## src/rtl/alu_arbiter.sv

```systemverilog
// alu_arbiter: shares one combinational ALU between two valid/ready requesters, one op in flight.
// Optional macro ALU_ARB_FIXED_PRIO_EN: requester 0 always wins contention (default is round-robin).
package alu_arbiter_pkg;
    typedef enum logic [3:0] {
        ALU_ADD = 4'd0, ALU_SUB, ALU_AND, ALU_OR, ALU_XOR,
        ALU_SLL, ALU_SRL, ALU_SRA, ALU_SLT, ALU_SLTU
    } alu_op_t;
endpackage

module alu_arbiter
    import alu_arbiter_pkg::*;
#(
    parameter int WIDTH = 16
) (
    input  logic             clk,
    input  logic             rst_n,
    input  logic             req_valid_0,
    output logic             req_ready_0,
    input  alu_op_t          req_op_0,
    input  logic [WIDTH-1:0] req_a_0,
    input  logic [WIDTH-1:0] req_b_0,
    output logic             rsp_valid_0,
    input  logic             rsp_ready_0,
    output logic [WIDTH-1:0] rsp_data_0,
    input  logic             req_valid_1,
    output logic             req_ready_1,
    input  alu_op_t          req_op_1,
    input  logic [WIDTH-1:0] req_a_1,
    input  logic [WIDTH-1:0] req_b_1,
    output logic             rsp_valid_1,
    input  logic             rsp_ready_1,
    output logic [WIDTH-1:0] rsp_data_1,
    output alu_op_t          alu_op,
    output logic [WIDTH-1:0] alu_in1,
    output logic [WIDTH-1:0] alu_in2,
    input  logic [WIDTH-1:0] alu_result
);
    typedef enum logic [1:0] {IDLE, EXEC, RESP} state_t;

    state_t state;
    logic   grant_id;
    logic   pick;
    logic   any_valid;
    logic   accept;
`ifndef ALU_ARB_FIXED_PRIO_EN
    logic   last_grant;
`endif

    assign any_valid = req_valid_0 | req_valid_1;

    always_comb begin
`ifdef ALU_ARB_FIXED_PRIO_EN
        pick = !req_valid_0;
`else
        if (req_valid_0 && req_valid_1)
            pick = !last_grant;
        else
            pick = !req_valid_0;
`endif
    end

    // rst_n gating keeps ready low while reset is held even though state reads IDLE
    assign accept      = rst_n && (state == IDLE) && any_valid;
    assign req_ready_0 = accept && !pick;
    assign req_ready_1 = accept && pick;
    assign rsp_valid_0 = (state == RESP) && !grant_id;
    assign rsp_valid_1 = (state == RESP) && grant_id;

    always_ff @(posedge clk or negedge rst_n) begin
        if (!rst_n) begin
            state      <= IDLE;
            grant_id   <= 1'b0;
`ifndef ALU_ARB_FIXED_PRIO_EN
            last_grant <= 1'b1;
`endif
            alu_op     <= ALU_ADD;
            alu_in1    <= '0;
            alu_in2    <= '0;
            rsp_data_0 <= '0;
            rsp_data_1 <= '0;
        end else begin
            case (state)
                IDLE: if (any_valid) begin
                    grant_id <= pick;
                    alu_op   <= pick ? req_op_1 : req_op_0;
                    alu_in1  <= pick ? req_a_1  : req_a_0;
                    alu_in2  <= pick ? req_b_1  : req_b_0;
                    state    <= EXEC;
                end
                EXEC: begin
                    if (grant_id) rsp_data_1 <= alu_result;
                    else          rsp_data_0 <= alu_result;
                    state <= RESP;
                end
                RESP: if (grant_id ? rsp_ready_1 : rsp_ready_0) begin
`ifndef ALU_ARB_FIXED_PRIO_EN
                    last_grant <= grant_id;
`endif
                    state <= IDLE;
                end
                default: state <= IDLE;
            endcase
        end
    end
endmodule
```

## config.mk

```make
export PLATFORM = asap7
export DESIGN_NAME = alu_arbiter
export DESIGN_NICKNAME = d
export VERILOG_FILES = /design/src/rtl/alu_arbiter.sv
export SDC_FILE = /design/constraint.sdc
export NUM_CORES = 1
export LEC_CHECK = 0
export ABC_CLOCK_PERIOD_IN_PS = 360
export BUFFER_PORTS_ARGS = -buffer_cell BUFx4_ASAP7_75t_R
export CAP_MARGIN = 20
export CORE_UTILIZATION = 40
export CORNER = TC
export DETAILED_ROUTE_END_ITERATION = 10
export GPL_TIMING_DRIVEN = 0
export HOLD_SLACK_MARGIN = 2.0
export PLACE_DENSITY = 0.7
export SLEW_MARGIN = 0
export SYNTH_ARGS = -nofsm -noshare
export SYNTH_HDL_FRONTEND = slang
export SYNTH_SLANG_ARGS = --single-unit
export TNS_END_PERCENT = 30
```

## constraint.sdc

```tcl
# times in ps, capacitances in fF
create_clock -name clk -period 360 [get_ports clk]
set_clock_uncertainty 5 [all_clocks]
set_input_delay 54 -clock clk [delete_from_list [all_inputs] [get_ports clk]]
set_output_delay 54 -clock clk [all_outputs]
set_load 2 [all_outputs]
```

; ---- After elaboration in Yosys (flattened, before gate mapping)
; Cells that the tools add are included.
[op_classes]
n_eq_ne = 4
muxes = 8
n_bitwise = 2
reduce_logical = 17
[op_table]
columns = operator, n
row1 = 16-bit two-way mux, 2
row2 = 2-bit AND reduction, 5
row3 = 1-bit logical AND, 7
row4 = 2-bit one-hot mux with 3 select lines, 1
row5 = 1-bit logical NOT, 4
row6 = 2-bit two-way mux, 2
row7 = 4-bit two-way mux, 1
row8 = 2-bit by 1-bit == test with 1-bit output (second input constant), 1
row9 = 2-bit == test (second input constant), 1
row10 = 2-bit logical NOT, 1
row11 = 1-bit two-way mux, 2
row12 = 2-bit by 1-bit inequality test with 1-bit output (second input constant), 1
row13 = 2-bit inequality test (second input constant), 1
row14 = 1-bit NOT, 1
row15 = 1-bit bitwise OR, 1
[word_totals]
register_bits = 72

; ---- Logic depth before layout (Yosys ltp)
; Gate-level depths: netlist of run 1.
[logic_depth]
ltp_word = 4
depth_mapped = 6

; ---- Worst setup path before layout of run 1
; Ideal clock, no wire load.
[synth_timing]
kind = reg-to-output
from = reg last_grant
to = out req_ready_0
arrival_time_ps = 188.2
t_required_ps = 301.0
path_slack_ps = 112.8
stages_incl_launch_ff = 5
path_cell_list = DFFASRHQNx1 > NAND2x1 > BUFx2 > BUFx2 > AND4x1
[synth_via]
elab_chain_cells = 4
[synth_lines]
columns = element, line_no
row1 = from (decl), 46  ; logic last_grant;
row2 = from (signal assigned), 97  ; last_grant <= grant_id;
row3 = 1-bit logical NOT, 56  ; pick = !last_grant;
row4 = 1-bit two-way mux, 55  ; if (req_valid_0 && req_valid_1)
row5 = 1-bit logical NOT, 64  ; assign req_ready_0 = accept && !pick;
row6 = 1-bit logical AND, 64
row7 = to (decl), 18  ; output logic req_ready_0,
; Every way passes these cells.

; ---- Worst setup path after layout of run 1
[layout_timing]
from = reg state[0]
to = out req_ready_0
[layout_via]
elab_chain_cells = 4
[layout_lines]
columns = element, line_no
row1 = from (decl), 40  ; state_t state;
row2 = from (signal assigned), 71  ; state <= IDLE;
row3 = from (signal assigned), 88  ; state <= EXEC;
row4 = from (signal assigned), 93  ; state <= RESP;
row5 = 2-bit logical NOT, 63  ; assign accept = rst_n && (state == IDLE) && any_valid;
row6 = 1-bit logical AND (2 in a row), 63
row7 = 1-bit logical AND, 64
; Every way passes these cells.

==> flow_metrics.py, run 1 <==
metrics = {
    "status": {
        "status": "complete, no violations",
    },
    "finish": {
        "fin_area_sq_um": 83.1,
        "final_net_count": 790,
        "area_growth_pct": 41.1,
        "drive_gt1_share_pct": 39.9,
        "postLayoutCoreUtil_pct": 57.8,
        "diodes": 0,
        "fill_cells": 802,
        "instances_no_fill": 789,
    },
    "placed_design": {
        "dp.cells": 773,
        "gp_congestion": 0.557,
        "port_buffers": 165,
        "placed_cell_area_sq_um": 81.4,
        "dp_hpwl_mm": 1.15,
    },
    "floorplan": {
        "die-area_sq_um": 200,
        "rows": 44,
        "die_h_microns": 14.1,
        "initial_core_util_pct": 41.0,
        "core-area_sq_um": 144,
        "ios": 166,
        "die_w_microns": 14.1,
    },
    "route": {
        "drc": 0,
        "wire_per_inst_microns": 1.81,
        "antenna_left": 0,
        "wirelength_mm": 1.43,
        "wl_m2_microns": 497,
        "vias": 4867,
        "m4_wirelength_microns": 173,
        "m3WireLength_microns": 660,
        "drt-initial-drc-count": 66,
        "vias_per_cell": 6.17,
        "first_pass_iters": 3,
    },
    "clock_network": {
        "cts_inserted_buffers": 9,
        "cts_buffer_depth": 2,
        "hold_buffers": 0,
        "cts_tree": "built",
        "htreeDepth": 3,
        "numClockSinks": 72,
        "clk_latency_ps": 63,
        "cts.clk_slew.worst_paths_ps": 25,
        "clock-root-buffer": "BUFx4",
    },
    "setup_path": {
        "cpPeakStageDelay_ps": 67,
        "cp_max_fo": 10,
        "crit_cells": 6,
        "critPathKind": "flop to output port",
        "crit_chain": "INVx1 > OR3x1 > INVx2 > BUFx4f > AND4x1 > BUFx4",
        "r2r-start": "last_grant",
        "worst-endpoint-arrival_ps": 288,
        "crit_start": "state[0]",
        "crit_path_top_delay_cell": "DFFASRHQNx1",
        "path_buf_inv": 4,
        "reg2reg_slack_ps": 115,
        "crit_path_end_kind": "output port",
        "cp.required_ps": 301,
        "crit_end": "req_ready_0",
        "path_delay_family": "buffers and inverters",
        "worst-r2r-cell-count": 5,
        "start_kind": "flop",
        "r2r-end": "alu_in1[4]",
    },
    "synthesis": {
        "synthesis.area_sq_um": 58.9,
        "synth_compound_area_share_pct": 26.7,
        "synth_area_leaders": "DFFASRHQNx1 46%, OA21x2 9.2%, AOI22x1 8.9%",
        "yosys.area_share.simple_pct": 13.3,
        "async_flop_share_pct": 100,
        "ys_ff_latch": 72,
        "synthXorXnorAreaFrac_pct": 0,
        "yosys_warnings": 1,
        "yosysTopAreaCell": "DFFASRHQNx1",
        "synth_cells": 449,
        "yosys.area.top_type_share_pct": 46.3,
        "synth_cell_types": 22,
        "synth.avg_cell_area_sq_um": 0.131,
        "synthFlopType": "DFFASRHQNx1",
        "synth_comb_area_leader": "compound AO/OA/AOI/OAI gates",
        "synthAdderAreaFrac_pct": 0,
        "ys_seq_area_share_pct": 46.3,
    },
    "global_route": {
        "grt_overflow_total": 0,
        "grtUsageTotal_pct": 9.01,
        "grt_pass1_wl_mm": 2.26,
        "grt_max_degree": 75,
        "first_global_vias": 4724,
    },
    "sta": {
        "fin_crit_ps": 347,
        "tns_ps": 0,
        "fmax_mhz": 2880,
        "timing_hold_violations_final": 0,
        "rsz0062_at_grt": "no",
        "slew_violations": 0,
        "maxSlewHeadroom_pct": 33.9,
        "min_period_over_period_pct": 96.3,
        "worstMarginPinSlew_ps": 212,
        "final-setup-viol-count": 0,
    },
    "power": {
        "ir_drop_mv": 4.00,
        "powerDensity_nw_per_um2": 17600,
        "power_leakage_uw": 0.0610,
    },
    "min_path": {
        "hold_class": "input port to asynchronous set/reset pin",
    },
    "run": {
        "cap_violations": 0,
    },
}
-- final cells by class --
cell class | count | area [sq um] | area share (%)
Buffer | 36 | 3.05 | 3.67
Clock buffer | 11 | 1.20 | 1.44
Clock inverter | 5 | 0.481 | 0.579
Inverter | 110 | 4.84 | 5.83
Multi-Input combinational cell | 229 | 23.6 | 28.4
Sequential cell | 72 | 27.3 | 32.8
Tap cell | 88 | 2.57 | 3.09
Tie cell | 72 | 3.15 | 3.79
Timing Repair Buffer | 166 | 16.9 | 20.4
-- worst min-delay path by stage --
stage	end
finish	rsp_data_1[9]
global route	rsp_data_0[9]
CTS	rsp_data_1[9]
detailed placement	alu_in2[10]
global placement	alu_in2[15]
floorplan	last_grant
-- state kept, by name, summed over array words and instances, names as in the netlist --
name and flops:
rsp_data_0 16, alu_in2 16, alu_in1 16, rsp_data_1 16
grant_id 1, state 2, alu_op 4, last_grant 1
-- Yosys cell counts (all sizes together), types with 2 or more instances --
library cell / n
INV: 110
AND4: 17
OA21: 53
OR4: 16
NAND2: 38
NOR2: 2
AND2: 3
AOI22: 36
AO21: 54
OR3: 2
AND3: 5
BUF: 37
DFFASRHQN: 72
-- per-layer routing --
| metal | part of all wire [%] | track usage, % | vias to the layer above |
|---|---|---|---|
| M1 | - | - | 1880 |
| M2 | 35 | 18.7 | 2538 |
| M3 | 46 | 17.0 | 338 |
| M4 | 12 | 4.53 | 109 |
| M5 | 6.7 | 4.33 | 2 |
| M6 | 0 | 0 | 0 |
| M7 | 0 | 0 | - |
-- logic make-up after synthesis --
group / count (synthesis)
AND/OR/NAND/NOR: 84
AO/OA/AOI/OAI: 145
other: 1
buffers and inverters: 147
flip-flops: 72
-- cell usage in the layout (no fill, tap or decap), types with 16 or more instances in the layout --
cell type    instances
BUFx4              174
INVx1              108
DFFASRHQNx1         72
TIEHIx1             72
AO21x1              54
OA21x2              53
NAND2x1             38
AOI22x1             36
BUFx2               24
AND4x1              17
OR4x1               16
-- per-stage QoR --
stage	setup WS, ps	hold slack, ps	total power, uW
3_3_place_gp	68.0	51.9	1310
3_5_place_dp	69.1	52.0	1320
2_1_floorplan	113	22.3	1020
6_report	13.2	7.55	1460
5_1_grt	0.0258	11.9	1520
4_1_cts	5.59	17.4	1470
-- report_power, final --
part           switching (uW)  internal, uW  total, uW  leakage [uW]
clock                    90.1          67.1        157       0.00204
combinational             395           431        826        0.0458
sequential               65.7           412        478        0.0131
-- repair_timing --
item,CTS,global route
endpoints found under the setup margin,1,1
setup buffers,0,1
gates cloned,0,0
gates resized for setup,0,0
endpoints found under the hold margin,0,0
(Power assumes the default switching activity.)
==> inputs of run 2 (changes only) <==
--- a/config.mk
+++ b/config.mk
@@ -14,6 +14,7 @@
 export GPL_TIMING_DRIVEN = 0
 export HOLD_SLACK_MARGIN = 2.0
 export PLACE_DENSITY = 0.7
+export SETUP_SLACK_MARGIN = 20.0
 export SLEW_MARGIN = 0
 export SYNTH_ARGS = -nofsm -noshare
 export SYNTH_HDL_FRONTEND = slang
==> flow_metrics.py, run 2 (synthesized netlist as in run 1, its figures left out) <==
metrics = {
    "sta": {
        "fmax_mhz": 3040,
        "rsz0062_at_grt": "no",
        "tns_ps": 0,
        "timing_hold_violations_final": 0,
        "slew_violations": 0,
        "min_period_over_period_pct": 91.3,
        "final-setup-viol-count": 0,
        "worstMarginPinSlew_ps": 197,
        "maxSlewHeadroom_pct": 38.4,
        "fin_crit_ps": 329,
    },
    "finish": {
        "area_growth_pct": 42.7,
        "drive_gt1_share_pct": 40.8,
        "layout_common_cells": "173 x BUFx4, 107 x INVx1, 72 x DFFASRHQNx1, 72 x TIEHIx1, 54 x AO21x1",
        "final_common_cell": "BUFx4",
        "final_net_count": 799,
        "diodes": 0,
        "fill_cells": 806,
        "postLayoutCoreUtil_pct": 58.5,
    },
    "clock_network": {
        "htreeDepth": 3,
        "clk_latency_ps": 63,
        "numClockSinks": 72,
        "cts_buffer_depth": 2,
        "hold_buffers": 0,
        "clock-root-buffer": "BUFx4",
        "cts.clk_slew.worst_paths_ps": 25,
        "cts_tree": "built",
        "cts_inserted_buffers": 9,
    },
    "setup_path": {
        "start_kind": "flop",
        "r2r-start": "state[0]",
        "critPathKind": "flop to output port",
        "crit_path_end_kind": "output port",
        "cp.required_ps": 301,
        "reg2reg_slack_ps": 103,
        "r2r-end": "grant_id",
        "worst-endpoint-arrival_ps": 270,
        "cp_max_fo": 8,
        "worst-r2r-cell-count": 8,
    },
    "power": {
        "power_frac_comb_pct": 57.2,
        "powerDensity_nw_per_um2": 17700,
        "power_leakage_uw": 0.0623,
        "p_int_uw": 929,
        "netSwitchingPower_uw": 555,
        "ir_drop_mv": 3.94,
        "seq_power_share_pct": 32.2,
        "power_frac_clock_pct": 10.6,
        "p_sw_share_pct": 37.4,
    },
    "floorplan": {
        "die_w_microns": 14.1,
        "die-area_sq_um": 200,
        "die_h_microns": 14.1,
        "core-area_sq_um": 144,
        "initial_core_util_pct": 41.0,
        "rows": 44,
        "ios": 166,
    },
    "global_route": {
        "grtUsageTotal_pct": 9.06,
        "first_global_vias": 4759,
        "grt_max_degree": 75,
        "grt_most_used_layer": "M2",
        "grt_pass1_wl_mm": 2.27,
        "use_m4_pct": 4.53,
        "m2_usage_pct": 18.7,
        "grt_use_m3_pct": 17.2,
        "grt_overflow_total": 0,
    },
    "route": {
        "drt-initial-drc-count": 67,
        "vias": 4907,
        "first_pass_iters": 2,
        "wirelength_mm": 1.44,
        "antenna_left": 0,
        "wire_per_inst_microns": 1.80,
        "drc": 0,
        "vias_per_cell": 6.15,
    },
    "placed_design": {
        "port_buffers": 165,
        "dp_hpwl_mm": 1.15,
        "gp_congestion": 0.557,
    },
    "min_path": {
        "hold_class": "input port to asynchronous set/reset pin",
    },
    "run": {
        "cap_violations": 0,
    },
    "status": {
        "status": "complete, no violations",
    },
}
run 2: worst max-delay path by stage:
| stage | start | endpoint | cells past startpoint |
|---|---|---|---|
| 3_5_place_dp | req_valid_1 | req_ready_0 | 6 |
| 2_1_floorplan | last_grant | req_ready_0 | 4 |
| 5_1_grt | state[0] | req_ready_0 | 6 |
| 4_1_cts | state[0] | req_ready_0 | 6 |
| 3_3_place_gp | req_valid_1 | req_ready_0 | 6 |
| 6_report | state[0] | req_ready_0 | 6 |
run 2: timing repair:
| action | in CTS | in global routing |
|---|---|---|
| setup buffers | 3 | 6 |
| endpoints found under the setup margin | 2 | 1 |
| gates resized for setup | 4 | 3 |
| pin swaps | 0 | 2 |
run 2: cell type report:
cell class	instances	area [sq um]	area share, %
sequential	72	27.3	32.5
multi-input combinational	229	23.6	28.1
timing repair buffer	174	17.6	21.0
inverter	110	4.86	5.78
buffer	37	3.27	3.89
tie	72	3.15	3.75
tap	88	2.57	3.05
clock buffer	11	1.20	1.42
clock inverter	5	0.481	0.573
run 2: stage by stage:
| stage | area (sq um) | total power, uW | setup WS, ps | hold slack, ps | cells |
|---|---|---|---|---|---|
| 5_1_grt | 84.0 | 1540 | 21.7 | 11.9 | 798 |
| 2_1_floorplan | 62.0 | 1020 | 113 | 22.3 | 520 |
| 3_3_place_gp | 81.4 | 1310 | 68.0 | 51.9 | 773 |
| 6_report | 84.0 | 1480 | 31.5 | 8.74 | 798 |
| 4_1_cts | 83.4 | 1480 | 23.4 | 17.4 | 792 |
| 3_5_place_dp | 81.4 | 1320 | 69.1 | 52.0 | 773 |
run 2: critical path, stage by stage, from the launching register on:
cell,delay [ps]
DFFASRHQNx1,64
INVx1,15
OR3x1,37
INVx2,13
BUFx6f,20
AND4x1,34
BUFx4f,21
run 2: per-layer routing:
metal  vias up  wire length (microns)
M1        1898                      -
M2        2561                    503
M3         337                    664
M4         109                    174
M5           2                     96
M6           0                      0
M7           -                      0
run 2: power groups by stage:
stage	sequential [uW]	combinational [uW]	clock, uW
4_1_cts	478	841	159
2_1_floorplan	476	545	0
6_report	478	849	157
3_3_place_gp	485	822	0
5_1_grt	485	891	167
3_5_place_dp	486	830	0
==> inputs of run 3 (changes only) <==
--- a/config.mk
+++ b/config.mk
@@ -5,6 +5,7 @@
 export SDC_FILE = /design/constraint.sdc
 export NUM_CORES = 1
 export LEC_CHECK = 0
+export ABC_AREA = 1
 export ABC_CLOCK_PERIOD_IN_PS = 360
 export BUFFER_PORTS_ARGS = -buffer_cell BUFx4_ASAP7_75t_R
 export CAP_MARGIN = 20
==> flow_metrics.py, run 3 <==
metrics = {
    "finish": {
        "drive_gt1_share_pct": 32.8,
        "layout_common_cells": "174 x BUFx4, 143 x OAI21x1, 73 x INVx1",
        "final_common_cell": "BUFx4",
        "postLayoutCoreUtil_pct": 59.4,
        "area_growth_pct": 43.3,
        "diodes": 0,
        "fin_area_sq_um": 82.0,
        "final_net_count": 747,
    },
    "sta": {
        "maxSlewHeadroom_pct": 35.5,
        "timing_hold_violations_final": 0,
        "worstMarginPinSlew_ps": 206,
        "rsz0062_at_grt": "yes",
        "fin_crit_ps": 334,
        "min_period_over_period_pct": 92.7,
        "slew_violations": 0,
        "tns_ps": 0,
        "final-setup-viol-count": 0,
        "fmax_mhz": 3000,
    },
    "global_route": {
        "grtUsageTotal_pct": 8.65,
        "first_global_vias": 4409,
        "grt_max_degree": 75,
        "grt_pass1_wl_mm": 2.13,
        "grt_overflow_total": 0,
    },
    "synthesis": {
        "synth_cell_types": 13,
        "synthFlopType": "DFFASRHQNx1",
        "synth_area_leaders": "DFFASRHQNx1 48%, OAI21x1 29%, NAND2x1 5.8%",
        "yosys.area.top_type_share_pct": 47.7,
        "synth_cells": 399,
        "synth.avg_cell_area_sq_um": 0.143,
        "async_flop_share_pct": 100,
        "yosys_warnings": 1,
        "ys_seq_area_share_pct": 47.7,
        "synth.most_common_cell": "OAI21x1",
        "yosysTopAreaCell": "DFFASRHQNx1",
        "synthesis.area_sq_um": 57.2,
        "ys_top_cells_by_count": "143 x OAI21x1, 73 x INVx1, 72 x DFFASRHQNx1",
        "ys_ff_latch": 72,
    },
    "placed_design": {
        "gp_congestion": 0.559,
        "placed_cell_area_sq_um": 79.7,
        "port_buffers": 165,
        "dp_hpwl_mm": 1.07,
    },
    "route": {
        "drc": 0,
        "first_pass_iters": 3,
        "antenna_left": 0,
        "drt-initial-drc-count": 64,
        "vias_per_cell": 5.82,
        "vias": 4313,
        "wire_per_inst_microns": 1.78,
        "wirelength_mm": 1.32,
    },
    "setup_path": {
        "crit_path_end_kind": "output port",
        "r2r-end": "rsp_data_0[9]",
        "reg2reg_slack_ps": 113,
        "start_kind": "flop",
        "r2r-start": "grant_id",
        "cp_max_fo": 10,
        "critPathKind": "flop to output port",
        "worst-r2r-cell-count": 4,
        "worst-endpoint-arrival_ps": 275,
        "cp.required_ps": 301,
    },
    "power": {
        "ir_drop_mv": 5.23,
        "powerDensity_nw_per_um2": 17700,
        "power_leakage_uw": 0.0579,
    },
    "clock_network": {
        "cts.clk_slew.worst_paths_ps": 21,
        "numClockSinks": 72,
        "clk_latency_ps": 61,
        "clock-root-buffer": "BUFx4",
        "cts_tree": "built",
        "htreeDepth": 3,
        "cts_inserted_buffers": 9,
        "cts_buffer_depth": 2,
    },
    "min_path": {
        "hold_class": "input port to asynchronous set/reset pin",
    },
    "floorplan": {
        "rows": 43,
        "die-area_sq_um": 195,
        "core-area_sq_um": 138,
        "initial_core_util_pct": 41.5,
        "die_w_microns": 14.0,
        "ios": 166,
        "die_h_microns": 14.0,
    },
    "run": {
        "cap_violations": 0,
    },
    "status": {
        "status": "complete, no violations",
    },
}
==> run 3: cell types whose count changed in the layout (fill, tap and decap cells not counted), moves of 3 or more <==
cell / before / now
NOR2x1: 2 / 38
AO21x1: 54 / 0
AND4x1: 17 / 0
NOR2x2: 0 / 4
BUFx2: 23 / 10
OA21x2: 53 / 0
OAI21x1: 0 / 143
AOI22x1: 36 / 0
BUFx6f: 5 / 2
OR4x1: 16 / 0
INVx1: 107 / 73
INVx2: 3 / 0
AND2x2: 3 / 0
==> run 3: kinds of logic (layout without fill, tap and decap cells) <==
logic type,count (synthesis),after routing,synth area share [%]
compound gates,145,145,29.6
buf+inv,97,282,9.18
flops,72,72,47.7
other cells,1,72,0.0765
simple gates,84,84,13.5
==> run 3: worst max-delay path, stage by stage, from the launching register on <==
cell         delay (ps)
DFFASRHQNx1          68
AOI21x1              23
BUFx4f               31
BUFx4f               32
AND3x1               28
BUFx4                27
==> run 3: through the flow <==
stage          hold WS, ps  cells  setup slack (ps)  total power (uW)
4_1_cts               10.5    735              17.1              1460
5_1_grt               8.42    741              16.3              1520
6_report              8.39    741              26.3              1450
3_5_place_dp          51.8    721              53.4              1310
2_1_floorplan         22.3    470               102              1010
3_3_place_gp          51.5    721              54.3              1300
==> run 3: timing repair <==
action / 4_1_cts / 5_1_grt
gates resized for setup: 3 / 2
setup buffers: 1 / 6
endpoints found under the setup margin: 2 / 2
pin swaps: 1 / 1
hold buffers: 0 / 0
==> run 3: metal layers <==
metal | global-route usage (%) | part of all wire [%] | wire length [microns]
M4 | 5.94 | 15 | 197
M3 | 16.0 | 45 | 597
M6 | 0 | 0 | 0
M2 | 17.5 | 34 | 451
M7 | 0 | 0 | 0
M5 | 3.51 | 5.4 | 71
==> run 3: worst max-delay path by stage <==
stage                 from     endpoint  slack, ps  depth (start not counted)
4_1_cts         last_grant  req_ready_1         17                          6
2_1_floorplan     state[1]  req_ready_0        102                          4
3_5_place_dp   req_valid_0  req_ready_1         53                          8
3_3_place_gp   req_valid_0  req_ready_1         54                          8
6_report        last_grant  req_ready_0         26                          5
5_1_grt         last_grant  req_ready_0         16                          5
==> run 3: power breakdown <==
| part | switching (uW) | leakage, uW | internal, uW |
|---|---|---|---|
| combinational | 460 | 0.0435 | 364 |
| sequential | 68.1 | 0.0124 | 411 |
| clock | 73.7 | 0.00193 | 77.7 |
==> run 3: cell type report <==
class / count / area [sq um]
tie cells: 72 / 3.15
plain buffers: 24 / 2.20
well taps: 86 / 2.51
fillers: 731 / 56.0
clock buffers: 13 / 1.55
repair buffers: 172 / 17.5
flip-flops and latches: 72 / 27.3
multi-input cells: 229 / 24.6
inverters: 73 / 3.19
